## src/rtl/demux_lane_buf_pkg.sv

```systemverilog
// rtl/demux_lane_buf_pkg.sv - shared constants, select-width helper and lane index type for demux_lane_buf
package demux_lane_buf_pkg;

    localparam int MODE_SEL = 0;
    localparam int MODE_RR  = 1;
    localparam int MAX_LANES = 16;

    function automatic int sel_width(input int n);
        return (n <= 2) ? 1 : $clog2(n);
    endfunction

    typedef logic [sel_width(MAX_LANES)-1:0] lane_idx_t;

endpackage

```

## src/rtl/demux_lane_slot.sv

```systemverilog
// rtl/demux_lane_slot.sv - one-entry valid/ready output buffer for a single demux lane
module demux_lane_slot
    import demux_lane_buf_pkg::*;
#(
    parameter int W = 1
) (
    input  logic         CLK,
    input  logic         RST,
    input  logic         wr_en,
    input  logic [W-1:0] wr_data,
    input  logic         rd_ready,
    output logic         valid,
    output logic [W-1:0] data,
    output logic         can_accept
);

    logic         valid_q, valid_d;
    logic [W-1:0] data_q, data_d;

    // A drain and a write in the same cycle keep the slot full, giving one word per cycle.
    assign can_accept = !valid_q || rd_ready;

    always_comb begin
        valid_d = valid_q;
        data_d  = data_q;
        if (valid_q && rd_ready) begin
            valid_d = 1'b0;
        end
        if (wr_en) begin
            valid_d = 1'b1;
            data_d  = wr_data;
        end
    end

    always_ff @(posedge CLK) begin
        if (RST) begin
            valid_q <= 1'b0;
            data_q  <= '0;
        end else begin
            valid_q <= valid_d;
            data_q  <= data_d;
        end
    end

    assign valid = valid_q;
    assign data  = data_q;

endmodule

```

## src/rtl/demux_lane_buf.sv

```systemverilog
// rtl/demux_lane_buf.sv - registered 1-to-N demultiplexer with per-lane one-entry buffers
module demux_lane_buf
    import demux_lane_buf_pkg::*;
#(
    parameter int N_OUT   = 2,
    parameter int W       = 1,
    parameter int MODE_RR = 0,
    localparam int SW     = sel_width(N_OUT)
) (
    input  logic               CLK,
    input  logic               RST,
    input  logic [W-1:0]       I,
    input  logic               I_VALID,
    output logic               I_READY,
    input  logic [SW-1:0]      S,
    output logic [N_OUT*W-1:0] O,
    output logic [N_OUT-1:0]   O_VALID,
    input  logic [N_OUT-1:0]   O_READY,
    output logic [SW-1:0]      PTR
);

    localparam int LANES = 1 << SW;

    logic [SW-1:0]    ptr_q, ptr_d;
    logic [SW-1:0]    tgt;
    logic             tgt_ok;
    logic             accept;
    logic [N_OUT-1:0] can_acc;
    logic [N_OUT-1:0] wr_en;
    logic [LANES-1:0] lane_rdy;

    assign tgt    = (MODE_RR != MODE_SEL) ? ptr_q : S;
    assign tgt_ok = ({1'b0, tgt} < (SW+1)'(N_OUT));

    // Pad to a power of two so an out-of-range target reads a defined 0.
    always_comb begin
        lane_rdy              = '0;
        lane_rdy[N_OUT-1:0]   = can_acc;
    end

    assign I_READY = !RST && tgt_ok && lane_rdy[tgt];
    assign accept  = I_VALID && I_READY;

    // Round-robin never skips a stalled lane, so word order across lanes is preserved.
    always_comb begin
        ptr_d = ptr_q;
        if ((MODE_RR != MODE_SEL) && accept) begin
            ptr_d = (ptr_q == SW'(N_OUT-1)) ? '0 : ptr_q + 1'b1;
        end
    end

    always_ff @(posedge CLK) begin
        if (RST) begin
            ptr_q <= '0;
        end else begin
            ptr_q <= ptr_d;
        end
    end

    assign PTR = ptr_q;

    for (genvar k = 0; k < N_OUT; k++) begin : g_lane
        assign wr_en[k] = accept && (tgt == SW'(k));

        demux_lane_slot #(.W(W)) u_slot (
            .CLK        (CLK),
            .RST        (RST),
            .wr_en      (wr_en[k]),
            .wr_data    (I),
            .rd_ready   (O_READY[k]),
            .valid      (O_VALID[k]),
            .data       (O[k*W +: W]),
            .can_accept (can_acc[k])
        );
    end

endmodule

```

## config.mk

```make
export PLATFORM = asap7
export DESIGN_NAME = demux_lane_buf
export DESIGN_NICKNAME = d
export VERILOG_FILES = /design/src/rtl/demux_lane_buf_pkg.sv /design/src/rtl/demux_lane_slot.sv /design/src/rtl/demux_lane_buf.sv
export SDC_FILE = /design/constraint.sdc
export NUM_CORES = 1
export LEC_CHECK = 0
export BUFFER_PORTS_ARGS = -buffer_cell BUFx3_ASAP7_75t_R
export CAP_MARGIN = 40
export CELL_PAD_IN_SITES_DETAIL_PLACEMENT = 1
export CELL_PAD_IN_SITES_GLOBAL_PLACEMENT = 1
export CORE_AREA = 1.2 1.2 5.3 5.5
export CORNER = TC
export DETAILED_ROUTE_END_ITERATION = 8
export DIE_AREA = 0 0 6.5 6.7
export HOLD_SLACK_MARGIN = 5.0
export PLACE_DENSITY = 0.66
export SYNTH_ARGS = -nofsm -noshare
export SYNTH_HDL_FRONTEND = slang
export SYNTH_SLANG_ARGS = --single-unit
```

## constraint.sdc

```tcl
# times in ps, capacitances in fF
create_clock -name CLK -period 151 [get_ports CLK]
set_input_delay 22.65 -clock CLK [delete_from_list [all_inputs] [get_ports CLK]]
set_output_delay 22.65 -clock CLK [all_outputs]
set_load 1 [all_outputs]
```

## asap7_excerpts/config.mk

```make
# Excerpt of asap7/config.mk
# The design's config.mk overrides what is set with ?=.
export DONT_USE_CELLS          = *x1p*_ASAP7* *xp*_ASAP7*
export DONT_USE_CELLS          += SDF* ICG*
export PLACE_DENSITY ?= 0.60
export MIN_ROUTING_LAYER       ?= M2
export MIN_CLK_ROUTING_LAYER   ?= M4
export MAX_ROUTING_LAYER       ?= M7
```

## asap7_excerpts/tech.lef

```lef
# Excerpt of asap7/lef/asap7_tech_1x_201209.lef
LAYER M1
  TYPE ROUTING ;
  DIRECTION VERTICAL ;
  PITCH 0.036 ;
  WIDTH 0.018 ;
END M1
LAYER M2
  TYPE ROUTING ;
  DIRECTION HORIZONTAL ;
  WIDTH 0.018 ;
  PITCH 0.045 0.036 ;
END M2
LAYER M3
  TYPE ROUTING ;
  DIRECTION VERTICAL ;
  PITCH 0.036 ;
  WIDTH 0.018 ;
END M3
LAYER M4
  TYPE ROUTING ;
  DIRECTION HORIZONTAL ;
  PITCH 0.048 ;
  WIDTH 0.024 ;
END M4
LAYER M5
  TYPE ROUTING ;
  DIRECTION VERTICAL ;
  PITCH 0.048 ;
  WIDTH 0.024 ;
END M5
LAYER M6
  TYPE ROUTING ;
  DIRECTION HORIZONTAL ;
  PITCH 0.064 ;
  WIDTH 0.032 ;
END M6
LAYER M7
  TYPE ROUTING ;
  DIRECTION VERTICAL ;
  PITCH 0.064 ;
  WIDTH 0.032 ;
  TYPE ROUTING ;
  DIRECTION VERTICAL ;
END M7
# Excerpt of asap7/lef/asap7sc7p5t_28_R_1x_220121a.lef
SITE asap7sc7p5t
  CLASS CORE ;
  SIZE 0.054 BY 0.270 ;
END asap7sc7p5t
```

## asap7_excerpts/setRC.tcl

```tcl
# Excerpt of asap7/setRC.tcl
# kohm/um and fF/um, for estimates until the routed wires are extracted.
set_layer_rc -layer M2 -resistance 4.62311E-02 -capacitance 1.84542E-01
set_layer_rc -layer M3 -resistance 3.63251E-02 -capacitance 1.53955E-01
set_layer_rc -layer M4 -resistance 2.03083E-02 -capacitance 1.89434E-01
set_layer_rc -layer M5 -resistance 1.93005E-02 -capacitance 1.71593E-01
set_layer_rc -layer M6 -resistance 1.18619E-02 -capacitance 1.76146E-01
set_layer_rc -layer M7 -resistance 1.25311E-02 -capacitance 1.47030E-01
set_wire_rc -signal -resistance 3.23151E-02 -capacitance 1.73323E-01
set_wire_rc -clock -resistance 5.13971E-02 -capacitance 1.44549E-01
```

## asap7_excerpts/cells.lib

```liberty
/* An excerpt, not the whole library; the values are those that the flow read. It holds, for a
   selection of cell families, the type with the most total area after synthesis of the first run.
   It also covers part of the worst setup path after layout of the first run. Some of that path's
   arcs have their delay table, with only the index points near the path's slews and loads. Of an
   arc's conditions, only those that set its delay on the path are kept. Units and nominal
   conditions, the same in each file, are given once. Everything else is left out. */
/* asap7/lib/NLDM/asap7sc7p5t_INVBUF_RVT_TT_nldm_220122.lib.gz */
library (asap7sc7p5t_INVBUF_RVT_TT_nldm_211120) {
  delay_model : table_lookup;
  capacitive_load_unit (1,ff);
  leakage_power_unit : "1pW";
  time_unit : "1ps";
  voltage_unit : "1V";
  input_threshold_pct_fall : 50;
  input_threshold_pct_rise : 50;
  nom_temperature : 25;
  nom_voltage : 0.7;
  output_threshold_pct_fall : 50;
  output_threshold_pct_rise : 50;
  slew_lower_threshold_pct_fall : 10;
  slew_lower_threshold_pct_rise : 10;
  slew_upper_threshold_pct_fall : 90;
  slew_upper_threshold_pct_rise : 90;
  operating_conditions (PVT_0P7V_25C) {
    process : 1;
    temperature : 25;
    voltage : 0.7;
  }
  lu_table_template (delay_template_7x7_x1) {
    variable_1 : input_net_transition;
    variable_2 : total_output_net_capacitance;
  }
  cell (BUFx2_ASAP7_75t_R) {
    area : 0.0729;
    leakage_power () {
      value : 136.426;
    }
    pin (Y) {
      direction : output;
      function : "A";
    }
    pin (A) {
      direction : input;
      capacitance : 0.534279;
    }
  }
  cell (BUFx3_ASAP7_75t_R) {
    area : 0.08748;
    pin (Y) {
      direction : output;
      function : "A";
      timing () {
        related_pin : "A";
        timing_sense : positive_unate;
        timing_type : combinational;
        cell_fall (delay_template_7x7_x1) {
          index_1 ("5, 10, 20");
          index_2 ("1.44, 2.88, 5.76");
          values ( \
            "16.6395, 18.8667, 22.6254", \
            "18.3329, 20.5664, 24.3236", \
            "22.0225, 24.2364, 27.9728" \
          );
        }
      }
    }
    pin (A) {
      direction : input;
      capacitance : 0.62959;
    }
  }
  cell (INVx1_ASAP7_75t_R) {
    area : 0.04374;
    leakage_power () {
      value : 51.1588;
    }
    pin (Y) {
      direction : output;
      function : "!A";
    }
    pin (A) {
      direction : input;
      capacitance : 0.619928;
    }
  }
}
/* asap7/lib/NLDM/asap7sc7p5t_OA_RVT_TT_nldm_211120.lib.gz */
library (asap7sc7p5t_OA_RVT_TT_nldm_211120) {
  lu_table_template (delay_template_7x7_x1) {
    variable_1 : input_net_transition;
    variable_2 : total_output_net_capacitance;
  }
  cell (OA211x2_ASAP7_75t_R) {
    area : 0.11664;
    leakage_power () {
      value : 158.446;
    }
    pin (Y) {
      direction : output;
      function : "(A1 * B * C) + (A2 * B * C)";
      timing () {
        related_pin : "B";
        timing_sense : positive_unate;
        timing_type : combinational;
        when : "(A1 * A2 * C)";
        cell_fall (delay_template_7x7_x1) {
          index_1 ("5, 10, 20");
          index_2 ("1.44, 2.88, 5.76");
          values ( \
            "35.09, 39.0991, 45.5272", \
            "36.8354, 40.8781, 47.2683", \
            "40.1358, 44.159, 50.5925" \
          );
        }
      }
    }
    pin (A1) {
      direction : input;
      capacitance : 0.488092;
    }
    pin (A2) {
      direction : input;
      capacitance : 0.516908;
    }
    pin (B) {
      direction : input;
      capacitance : 0.393812;
    }
    pin (C) {
      direction : input;
      capacitance : 0.404454;
    }
  }
}
/* asap7/lib/NLDM/asap7sc7p5t_SEQ_RVT_TT_nldm_220123.lib */
library (asap7sc7p5t_SEQ_RVT_TT_nldm_220123) {
  lu_table_template (delay_template_7x7) {
    variable_1 : input_net_transition;
    variable_2 : total_output_net_capacitance;
  }
  cell (DFFHQNx1_ASAP7_75t_R) {
    area : 0.2916;
    leakage_power () {
      value : 229.737;
    }
    pin (QN) {
      direction : output;
      function : "IQN";
      timing () {
        related_pin : "CLK";
        timing_sense : non_unate;
        timing_type : rising_edge;
        cell_fall (delay_template_7x7) {
          index_1 ("5, 10, 20");
          index_2 ("0.72, 1.44");
          values ( \
            "45.3965, 50.6291", \
            "47.1353, 52.3665", \
            "50.4067, 55.6394" \
          );
        }
      }
    }
    pin (CLK) {
      direction : input;
      capacitance : 0.474736;
    }
    pin (D) {
      direction : input;
      capacitance : 0.558822;
    }
    ff (IQN,IQNN) {
      clocked_on : "CLK";
      next_state : "!D";
    }
  }
}
/* asap7/lib/NLDM/asap7sc7p5t_SIMPLE_RVT_TT_nldm_211120.lib.gz */
library (asap7sc7p5t_SIMPLE_RVT_TT_nldm_211120) {
  lu_table_template (delay_template_7x7_x1) {
    variable_1 : input_net_transition;
    variable_2 : total_output_net_capacitance;
  }
  cell (OR3x1_ASAP7_75t_R) {
    area : 0.08748;
    pin (Y) {
      direction : output;
      function : "(A) + (B) + (C)";
      timing () {
        related_pin : "A";
        timing_sense : positive_unate;
        timing_type : combinational;
        cell_fall (delay_template_7x7_x1) {
          index_1 ("20, 40");
          index_2 ("0.72, 1.44");
          values ( \
            "29.6559, 33.2429", \
            "35.1281, 38.7962" \
          );
        }
      }
    }
    pin (A) {
      direction : input;
      capacitance : 0.591509;
    }
    pin (B) {
      direction : input;
      capacitance : 0.553062;
    }
    pin (C) {
      direction : input;
      capacitance : 0.553348;
    }
  }
}
```

# Use of the excerpt's cells after synthesis of the first run
# cell_type count area_um2
set synth_cells_by_type {}
lappend synth_cells_by_type {DFFHQNx1 4 1.166}
lappend synth_cells_by_type {BUFx2 5 0.364}
lappend synth_cells_by_type {OA211x2 3 0.350}
lappend synth_cells_by_type {INVx1 7 0.306}
lappend synth_cells_by_type {OR3x1 1 0.087}
lappend synth_cells_by_type {{types not in the excerpt (10)} 12 1.094}
lappend synth_cells_by_type {total 32 3.368}

# Worst setup path after layout of the first run, arc by arc
# Loads are pin plus wire capacitance. Wire resistance can move a delay away from a plain table lookup.
dict set report layout_launch {
  kind {register to output}
  launch_clk_at_ps 35.1
}
# cell_type arc edge_in_out input_wire_delay_ps input_transition_ps output_load_fF cell_delay_ps t_out_ps
set layout_path_arcs {}
lappend layout_path_arcs {DFFHQNx1 CLK->QN rise->fall 0.0 10.7 1.40 52.3 87.4}
lappend layout_path_arcs {OR3x1 A->Y fall->fall 0.1 24.6 0.50 29.8 117.3}
lappend layout_path_arcs {OA211x2 B->Y fall->fall 0.1 10.4 0.72 34.9 152.3}
lappend layout_path_arcs {BUFx3 A->Y fall->fall 0.1 12.9 1.11 18.9 171.2}
dict set report layout_capture {
  arrival_time_ps 171.3
  required_time_ps 128.3
  path_slack_ps -43.0
}

==> results of run 1 <==
## per-stage QoR
step / setup WS, ps / utilization / hold WS [ps] / instances
2_1_floorplan: 0.629 / - / 17.4 / 32
3_3_place_gp: -10.9 / 0.311 / 34.2 / 71
3_5_place_dp: -13.6 / 0.311 / 34.3 / 71
4_1_cts: -43.4 / 0.340 / 13.2 / 76
5_1_grt: -47.4 / 0.344 / 13.9 / 76
6_report: -43.0 / 0.344 / 13.2 / 76
## what timing repair did
item	4_1_cts	5_1_grt
gates resized for setup	3	2
hold buffers	1	0
endpoints found under the setup margin	4	4
setup buffers	1	0
hold endpoints to repair	1	0
## kinds of logic after synthesis
family          after synthesis
compound gates                7
simple gates                  8
other cells                   1
flops                         4
buf+inv                      12
## worst max-delay path by stage
stage	start	end	depth (start not counted)
floorplan	g_lane[1].u_slot.valid$_SDFFE_PP0P_	g_lane[1].u_slot.data$_SDFFE_PP0P_	3
global placement	g_lane[0].u_slot.valid$_SDFFE_PP0P_	I_READY	3
detailed placement	g_lane[0].u_slot.valid$_SDFFE_PP0P_	I_READY	3
CTS	g_lane[0].u_slot.valid$_SDFFE_PP0P_	I_READY	3
global route	g_lane[0].u_slot.valid$_SDFFE_PP0P_	I_READY	3
finish	g_lane[0].u_slot.valid$_SDFFE_PP0P_	I_READY	3
## state kept, by name, summed over array words and instances (netlist names)
signal / count
g_lane.u_slot.valid: 2
g_lane.u_slot.data: 2
## power groups by stage
stage,logic [W],clock network [W],registers [W]
2_1_floorplan,0.0000101,0,0.0000355
3_3_place_gp,0.0000194,0,0.0000353
3_5_place_dp,0.0000195,0,0.0000354
4_1_cts,0.0000215,0.0000338,0.0000345
5_1_grt,0.0000232,0.0000357,0.0000345
6_report,0.0000219,0.0000338,0.0000345
## metal layers
layer  wire [um]  GRT usage
M2            28     0.0375
M3            28     0.0373
M4             5    0.00873
M5            10     0.0360
M6             0          0
M7             0          0
## cells in the mapped netlist (all sizes together)
master,n
INV,7
AND2,1
NAND2,1
OR2,1
AO21,1
AND4,1
NOR2,2
OA21,2
TIELO,1
AOI21,1
DFFHQN,4
OR4,1
OR3,1
BUF,5
OA211,3
## area by class of cell
cell class | count | area [um^2]
Timing Repair Buffer | 16 | 1.50
Fill cell | 115 | 10.8
Clock buffer | 3 | 0.219
Tie cell | 1 | 0.0437
Inverter | 7 | 0.350
Tap cell | 30 | 0.875
Sequential cell | 4 | 1.17
Multi-Input combinational cell | 15 | 1.49
## placed cells by master (no fill, tap or decap)
master and instances:
NOR2x1 2, DFFHQNx1 4, BUFx3 13, NAND2x1 1
BUFx2 4, INVx2 1, BUFx6f 2, INVx3 1
OR4x1 1, AND4x1 1, OR3x1 1, AOI21x1 1
TIELOx1 1, INVx1 5, AND2x2 1, OR2x2 1
OA21x2 2, OA211x2 3, AO21x1 1
## tightest hold or removal path, cell delays in order
cell and delay, ps:
BUFx3 13, BUFx2 17, AOI21x1 7
==> run summary, run 1 <==
Outcome: finished with violations
Failing checks: setup timing
Critical path's slowest cell: DFFHQNx1
Vias: 291
Sequential power share: 0.382
Syn Area/Cell: 0.105 um^2
Final ANT Viol Nets: 0
Unrepaired setup endpoints after global routing: true
Area contributors post-synth: DFFHQNx1 (35%), BUFx2 (11%), OA211x2 (10%), INVx1 (9.1%), OA21x2 (6.1%)
Hpwl dp: 63.6 um
Largest family of logic cells by synthesized area: compound AO/OA/AOI/OAI gates
CTS buffer count: 3
Syn Inst Count: 32
Synthesized area: 3.37 um^2
Routed len/inst: 0.974 um
Worst skew pair latency: 35 ps
Dpl cell area: 5.10 um^2
Sequential cell area fraction in the yosys report: 0.346
Final Hold Viols: 0
Pwr per Cell Area: 16,000 nW/um^2
Delay of the slowest cell on the worst path: 52 ps
Area Growth Syn to Fin: 67.5%
Share of the synthesized area in the top cell type: 0.346
IO Count: 13
Die width: 6.50 um
Count of different cell masters after synthesis: 15
Max-Cap Viols: 0
Routed wire length: 74 um
Antenna fix cells: 0
First-pass GRT wire length: 115 um
Compound-gate portion of the synthesized area: 0.225
Int Power: 0.0000672 W
Seq cells post-synth: 4
Clk buf depth: 2
Startpoint Class: flip-flop
XOR/XNOR Fraction of Synth Area: 0
Fin crit share: 1.28
CTS root buffer: BUFx2
Remaining DRCs: 0
Slew @ Worst Pin: 24.6 ps
Starting Density: 0.205
Hold Path Sink: g_lane[1].u_slot.valid$_SDFFE_PP0P_
Core area: 16.4 um^2
Slack of the critical path: -43.0 ps
Die Footprint: 43.6 um^2
R2R setup slack: -11 ps
Via/cell ratio: 3.83
Setup crit end kind: primary output
Nets: 55
Worst Hold Depth: 3
RR Endpoint: g_lane[0].u_slot.data$_SDFFE_PP0P_
CTS tree: built
Buf/Inv on CP: 1
Worst vdd rail ir drop: 0.00191 V
Setup Skew: 0.102 ps
Placer's final routability congestion estimate: 0.448
Sw Share: 0.255
Site row count: 15
GRT Overall Usage: 0.0234
Switch Pwr: 0.0000230 W
Worst min path class: in -> reg
Crit path kind: reg -> out
Clock share of power: 0.375
Adder-cell area share of the yosys netlist: 0
Yosys Warn Count: 1
Post-layout total power: 0.0000902 W
Reg-to-Reg Start: g_lane[0].u_slot.valid$_SDFFE_PP0P_
Final min period: 194 ps
Fmax: 5160 MHz
Critical path, cell by cell: OR3x1, OA211x2, BUFx3
Largest net degree at the start of global routing: 6
WP data required: 128 ps
Vias in the first global route: 309
IO buf count: 11
Top delay family on crit path: flip-flops
Worst slew margin: 0.923
Share of cells above drive strength 1: 0.609
Hold Startpoint: RST
DR pass1 iterations: 2
Die H: 6.70 um
Setup TNS: -79.4 ps
Cell depth of the worst flop-to-flop path: 4
GR Overflow Total: 0
Reg clk slew, reported paths: 11 ps
H-tree levels: 1
P_leak: 5.08 nW
Initial drt markers: 2
Clk sinks: 4
Slew Viols, Final: 0
Worst Path Max Fanout: 2
Area leader, netlist: DFFHQNx1
Gate power share: 0.243
Post-synth net total: 39
Final Cell Area: 5.64 um^2
Arr. time, crit path: 171 ps
Simple logic cell fraction of the synthesized area: 0.216
Finish-stage setup viols: 4
No activity file was read; power rests on OpenSTA's default activity.
==> run 2: changes to the inputs <==
RECOVER_POWER = 50   (was not set)
SYNTH_HIERARCHICAL = 1   (was not set)
SYNTH_MINIMUM_KEEP_SIZE = 0   (was not set)
==> run 2 against run 1 <==
Net effect:
- the run still ends with setup timing unresolved
- synthesized cell count decreased by 3.1%
- clock power decreased by 4%
- cell area decreased by 1.0%
- clock skew decreased by 0.092 ps
- clock-buffer cell count unchanged
- critical path type unchanged
- largest cell class is now multi-input combinational cells
- largest power group unchanged
==> run summary, run 2 <==
Worst slew margin: 0.904 (-0.0190)
Routed wire length: 67 um (-9.5%)
Register area: 1.17 um^2 (unchanged)
Largest net degree at the start of global routing: 5 (-1)
Top FF cell, synth: DFFHQNx1
Syn Inst Count: 31 (-3.1%)
IO Count: 13 (unchanged)
Share of the synthesized area in the top cell type: 0.335 (-0.0116)
Startpoint Class: flip-flop
P_leak: 5.24 nW (+3.2%)
Synthesized area: 3.49 um^2 (+3.5%)
H-tree levels: 1 (unchanged)
Arr. time, crit path: 191 ps (+19 ps)
Sequential cell area fraction in the yosys report: 0.335 (-0.0116)
Final Hold Viols: 0 (unchanged)
Yosys Warn Count: 34 (+33)
Core area: 16.4 um^2 (unchanged)
Nets: 55 (unchanged)
CTS buffer count: 3 (unchanged)
Worst vdd rail ir drop: 0.00204 V (+6.9%)
Setup Skew: 0.0106 ps (-0.0918 ps)
Hold Slack: 10.8 ps (-2.47 ps)
Placer's final routability congestion estimate: 0.447 (about the same)
Routed len/inst: 0.882 um (-9.5%)
Area contributors post-synth: DFFHQNx1 (33%), AOI21x1 (13%), INVx1 (10%), OR2x2 (10%), AND2x4 (8.4%)
Hpwl dp: 56.9 um (-11%)
Hold Startpoint: I
Wire length on M3: 23 um (-18%)
Reg-to-Reg Start: g_lane[1].u_slot/valid$_SDFFE_PP0P_
Final min period: 213 ps (+19.3 ps)
Clk buf depth: 2 (unchanged)
Most used cell, CP: AND2x4
Setup slack at placement: -26.5 ps (-12.9 ps)
Async SR Flop Fraction: 0 (unchanged)
Die H: 6.70 um (unchanged)
Remaining DRCs: 0 (unchanged)
Site row count: 15 (unchanged)
Finish-stage setup viols: 5 (+1)
Seq cells post-synth: 4 (unchanged)
GR Overflow Total: 0 (unchanged)
Fin crit share: 1.41 (+0.128)
Clk sinks: 4 (unchanged)
Delay of the slowest cell on the worst path: 51 ps (-2 ps)
Outcome: finished with violations
Failing checks: setup timing
CTS root buffer: BUFx2
Max-Cap Viols: 0 (unchanged)
DR pass1 iterations: 1 (-1)
Dpl cell area: 5.22 um^2 (+2.3%)
Initial drt markers: 0 (-2)
Final Cell Area: 5.58 um^2 (-1.0%)
Slack of the critical path: -62.2 ps (-19.3 ps)
Post-synth net total: 38 (-2.6%)
Area leader, netlist: DFFHQNx1
Reg clk slew, reported paths: 10 ps (about the same)
Final ANT Viol Nets: 0 (unchanged)
Setup crit end kind: primary output
Most frequent cells in the layout: BUFx3 (14), INVx1 (8), OR2x2 (4), AOI21x1 (4), DFFHQNx1 (4)
Post-layout total power: 0.0000839 W (-7.0%)
Die Footprint: 43.6 um^2 (unchanged)
Routed wl M4: 6 um (+20%)
Syn Area/Cell: 0.112 um^2 (+6.8%)
Starting Density: 0.212 (+0.00713)
Worst Path Max Fanout: 2 (unchanged)
Worst min path class: in -> reg
Antenna fix cells: 0 (unchanged)
Share of cells above drive strength 1: 0.522 (-0.0870)
Crit path kind: reg -> out
Worst skew pair latency: 34 ps (about the same)
First-pass GRT wire length: 112 um (-2.6%)
WP data required: 128 ps (about the same)
Unrepaired setup endpoints after global routing: true
Most numerous cell in the Yosys netlist: INVx1
Area of the multi-input gates: 1.56 um^2 (+4.9%)
Core Util, Final: 0.340 (-0.00356)
Die width: 6.50 um (unchanged)
Via/cell ratio: 3.89 (+1.7%)
Number of hold buffers added after cts: 0 (-1)
Vias in the first global route: 288 (-6.8%)
Slew @ Worst Pin: 30.7 ps (+6.09 ps)
GRT Overall Usage: 0.0232 (-0.000191)
Commonest non-fill, non-tap cell in the layout: BUFx3
Vias: 296 (+1.7%)
# fillers: 117 (+1.7%)
Slew Viols, Final: 0 (unchanged)
Post-synth top cells: INVx1 (8), AOI21x1 (4), DFFHQNx1 (4), OR2x2 (4)
CTS tree: built
IO buf count: 11 (unchanged)
Critical path's slowest cell: DFFHQNx1
Pwr per Cell Area: 15,000 nW/um^2 (-6.0%)
DR top layer: M5
Critical path, cell by cell: OR2x2, AND2x4, AO21x1, AND2x4, BUFx6f
Fmax: 4690 MHz (-9.0%)
Area Growth Syn to Fin: 60.2%
Count of different cell masters after synthesis: 12 (-3)
M2 Wirelength: 31 um (+11%)
Critical path origin: g_lane[1].u_slot/valid$_SDFFE_PP0P_
-- run 2: cell type report --
| type | instances | share of cell area |
|---|---|---|
| multi-input combinational | 15 | 0.279 |
| tie | 1 | 0.00783 |
| tap | 30 | 0.157 |
| clock buffer | 3 | 0.0392 |
| inverter | 8 | 0.0627 |
| timing repair buffer | 15 | 0.245 |
| sequential | 4 | 0.209 |
-- run 2: logic make-up (layout without fill, tap and decap cells) --
group / after synthesis / in the layout / synth area share
AND/OR/NAND/NOR: 10 / 10 / 0.289
AO/OA/AOI/OAI: 5 / 5 / 0.159
other: 1 / 1 / 0.0126
buffers and inverters: 11 / 26 / 0.205
flip-flops: 4 / 4 / 0.335
-- run 2: final timing paths --
check,end,slack (ps),cells after the start
setup reg to reg,g_lane[1].u_slot/data$_SDFFE_PP0P_,-21,5
hold reg to reg,g_lane[0].u_slot/data$_SDFFE_PP0P_,69,2
setup / recovery,I_READY,-62,5
hold / removal,g_lane[1].u_slot/data$_SDFFE_PP0P_,11,3
-- run 2: critical path, delay by kind of cell (launching register included) --
kind	cells	cell delay, ps
buffers and inverters	1	15
flip-flops	1	51
AO/OA/AOI/OAI	1	23
AND/OR/NAND/NOR	3	67
-- run 2: what timing repair did --
action / 4_1_cts / 5_1_grt
setup buffers: 0 / 1
endpoints found under the hold margin: 0 / 0
gates resized for setup: 1 / 0
gates cloned: 0 / 0
endpoints found under the setup margin: 5 / 5
pin swaps: 0 / 0
-- run 2: metrics by stage --
step / TNS, ps / cells
finish: -108 / 76
global route: -139 / 76
CTS: -112 / 75
detailed placement: -92.1 / 72
global placement: -87.7 / 72
floorplan: -118 / 31
-- run 2: per-layer routing --
metal,track usage,vias up
M1,-,118
M2,0.0459,149
M3,0.0305,20
M4,0.0194,9
M5,0.0226,0
M6,0,0
M7,0,-
-- run 2: where the power goes --
group / internal [W] / total, W / switching, W / leakage (nW)
Combinational: 0.0000108 / 0.0000175 / 0.00000677 / 4.15
Clock: 0.0000200 / 0.0000324 / 0.0000125 / 0.205
Sequential: 0.0000333 / 0.0000339 / 0.000000544 / 0.886
==> run 3: changes to the inputs <==
MAX_ROUTING_LAYER = M5   (was not set)
==> run 3 against run 2 <==
Net effect:
- the run still ends with setup timing unresolved
- critical path depth did not move
- highest routed layer unchanged
- critical path type unchanged
- largest cell class unchanged
- combinational power rose by 5%
- via count rose by 0.34%
- die area did not move
==> run summary, run 3 (synthesized netlist as in run 2, its figures left out) <==
Outcome: finished with violations
Failing checks: setup timing
Slew Viols, Final: 0 (unchanged)
Area of the multi-input gates: 1.56 um^2 (unchanged)
Setup TNS: -119 ps (-11.7 ps)
Final ANT Viol Nets: 0 (unchanged)
Die H: 6.70 um (unchanged)
IO Count: 13 (unchanged)
Cell depth of the worst flop-to-flop path: 5 (unchanged)
First-pass GRT wire length: 108 um (-3.6%)
Worst Path Max Fanout: 2 (unchanged)
Die width: 6.50 um (unchanged)
Via/cell ratio: 3.86 (-0.97%)
Arr. time, crit path: 193 ps (+3 ps)
Clk buf depth: 2 (unchanged)
CTS root buffer: BUFx2
Share of cells above drive strength 1: 0.574 (+0.0527)
Worst slew margin: 0.908 (+0.00361)
DR pass1 iterations: 1 (unchanged)
Reg clk slew, reported paths: 10 ps (about the same)
Reg-to-Reg Start: g_lane[1].u_slot/valid$_SDFFE_PP0P_
Pwr per Cell Area: 15,000 nW/um^2 (-0.45%)
Site row count: 15 (unchanged)
Vias in the first global route: 290 (+0.69%)
Vias: 297 (+0.34%)
CTS buffer count: 3 (unchanged)
Worst skew pair latency: 34 ps (about the same)
Largest net degree at the start of global routing: 5 (unchanged)
IO buf count: 11 (unchanged)
Core Util, Final: 0.348 (+0.00711)
Clk sinks: 4 (unchanged)
Area Growth Syn to Fin: 63.6%
Placer's final routability congestion estimate: 0.449 (+0.36%)
Most frequent cells in the layout: BUFx3 (15), INVx1 (6), OR2x2 (4), AOI21x1 (4), DFFHQNx1 (4)
Initial drt markers: 0 (unchanged)
Fmax: 4630 MHz (-1.3%)
Starting Density: 0.212 (unchanged)
Antenna fix cells: 0 (unchanged)
Setup Skew: 0.0300 ps (+0.0195 ps)
Slack of the critical path: -65.0 ps (-2.80 ps)
Hold Slack: 11.0 ps (+0.265 ps)
Unrepaired setup endpoints after global routing: true
Post-layout total power: 0.0000852 W (+1.6%)
Most Used Layer, Global Route: M2
Slew @ Worst Pin: 29.5 ps (-1.16 ps)
Hold Startpoint: I
Critical path origin: g_lane[1].u_slot/valid$_SDFFE_PP0P_
WP data required: 128 ps (about the same)
Remaining DRCs: 0 (unchanged)
GR Overflow Total: 0 (unchanged)
P_leak: 5.49 nW (+4.8%)
Die Footprint: 43.6 um^2 (unchanged)
Final Hold Viols: 0 (unchanged)
GRT Overall Usage: 0.0294 (+0.00622)
Commonest non-fill, non-tap cell in the layout: BUFx3
Worst min path class: in -> reg
Finish-stage setup viols: 7 (+2)
Startpoint Class: flip-flop
M2 Use GR: 0.0470 (+0.00113)
Routed len/inst: 0.961 um (+9.0%)
CTS tree: built
Register area: 1.17 um^2 (unchanged)
Fin crit share: 1.43 (+0.0186)
Hpwl dp: 57.7 um (+1.4%)
M3 global-route usage: 0.0313 (+0.000762)
Routed wire length: 74 um (+10%)
Worst Hold Depth: 3 (unchanged)
# fillers: 115 (-1.7%)
H-tree levels: 1 (unchanged)
Crit path kind: reg -> out
Final min period: 216 ps (+2.80 ps)
Max-Cap Viols: 0 (unchanged)
Grt M4 use: 0.0145 (-0.00485)
Core area: 16.4 um^2 (unchanged)
Nets: 56 (+1.8%)
Worst vdd rail ir drop: 0.00238 V (+17%)
Setup crit end kind: primary output
## run 3: per-stage QoR
stage / cell area, um^2 / worst slack [ps] / std cells
2_1_floorplan: 3.48 / -34.5 / 31
3_3_place_gp: 5.22 / -25.4 / 72
3_5_place_dp: 5.22 / -26.2 / 72
4_1_cts: 5.50 / -63.8 / 75
5_1_grt: 5.70 / -71.5 / 77
6_report: 5.70 / -65.0 / 77
## run 3: worst max-delay path, cell delays in order, from the launching register on
cell and delay [ps]:
DFFHQNx1 52, OR2x2 30, AND2x4 20, AO21x1 23, AND2x4 19, BUFx6f 15
## run 3: power breakdown
group / internal, W / switching (W) / total (W) / leakage, nW
Clock: 0.0000200 / 0.0000129 / 0.0000329 / 0.205
Combinational: 0.0000113 / 0.00000714 / 0.0000184 / 4.40
Sequential: 0.0000333 / 0.000000588 / 0.0000339 / 0.886
Total: 0.0000646 / 0.0000206 / 0.0000852 / 5.49
## run 3: final cells by class
cell class / count / share of cell area
tie cells: 1 / 0.00767
repair buffers: 16 / 0.256
well taps: 30 / 0.153
clock buffers: 3 / 0.0384
flip-flops and latches: 4 / 0.205
multi-input cells: 15 / 0.274
inverters: 8 / 0.0665
## run 3: final timing paths
check	endpoint	slack (ps)
setup reg to reg	g_lane[1].u_slot/data$_SDFFE_PP0P_	-24
hold reg to reg	g_lane[0].u_slot/data$_SDFFE_PP0P_	70
setup / recovery	I_READY	-65
hold / removal	g_lane[1].u_slot/data$_SDFFE_PP0P_	11
## run 3: layer usage
layer | up-vias | wire length [um] | part of all wire
M1 | 120 | - | -
M2 | 152 | 35 | 0.47
M3 | 18 | 29 | 0.39
M4 | 7 | 4 | 0.054
M5 | 0 | 4 | 0.054
M6 | 0 | 0 | 0
M7 | - | 0 | 0
## run 3: what timing repair did
action | CTS | global route
gates resized for setup | 1 | 2
endpoints found under the hold margin | 0 | 0
hold buffers | 0 | 0
setup endpoints to repair | 5 | 5
pin swaps | 1 | 0
setup buffers | 0 | 2
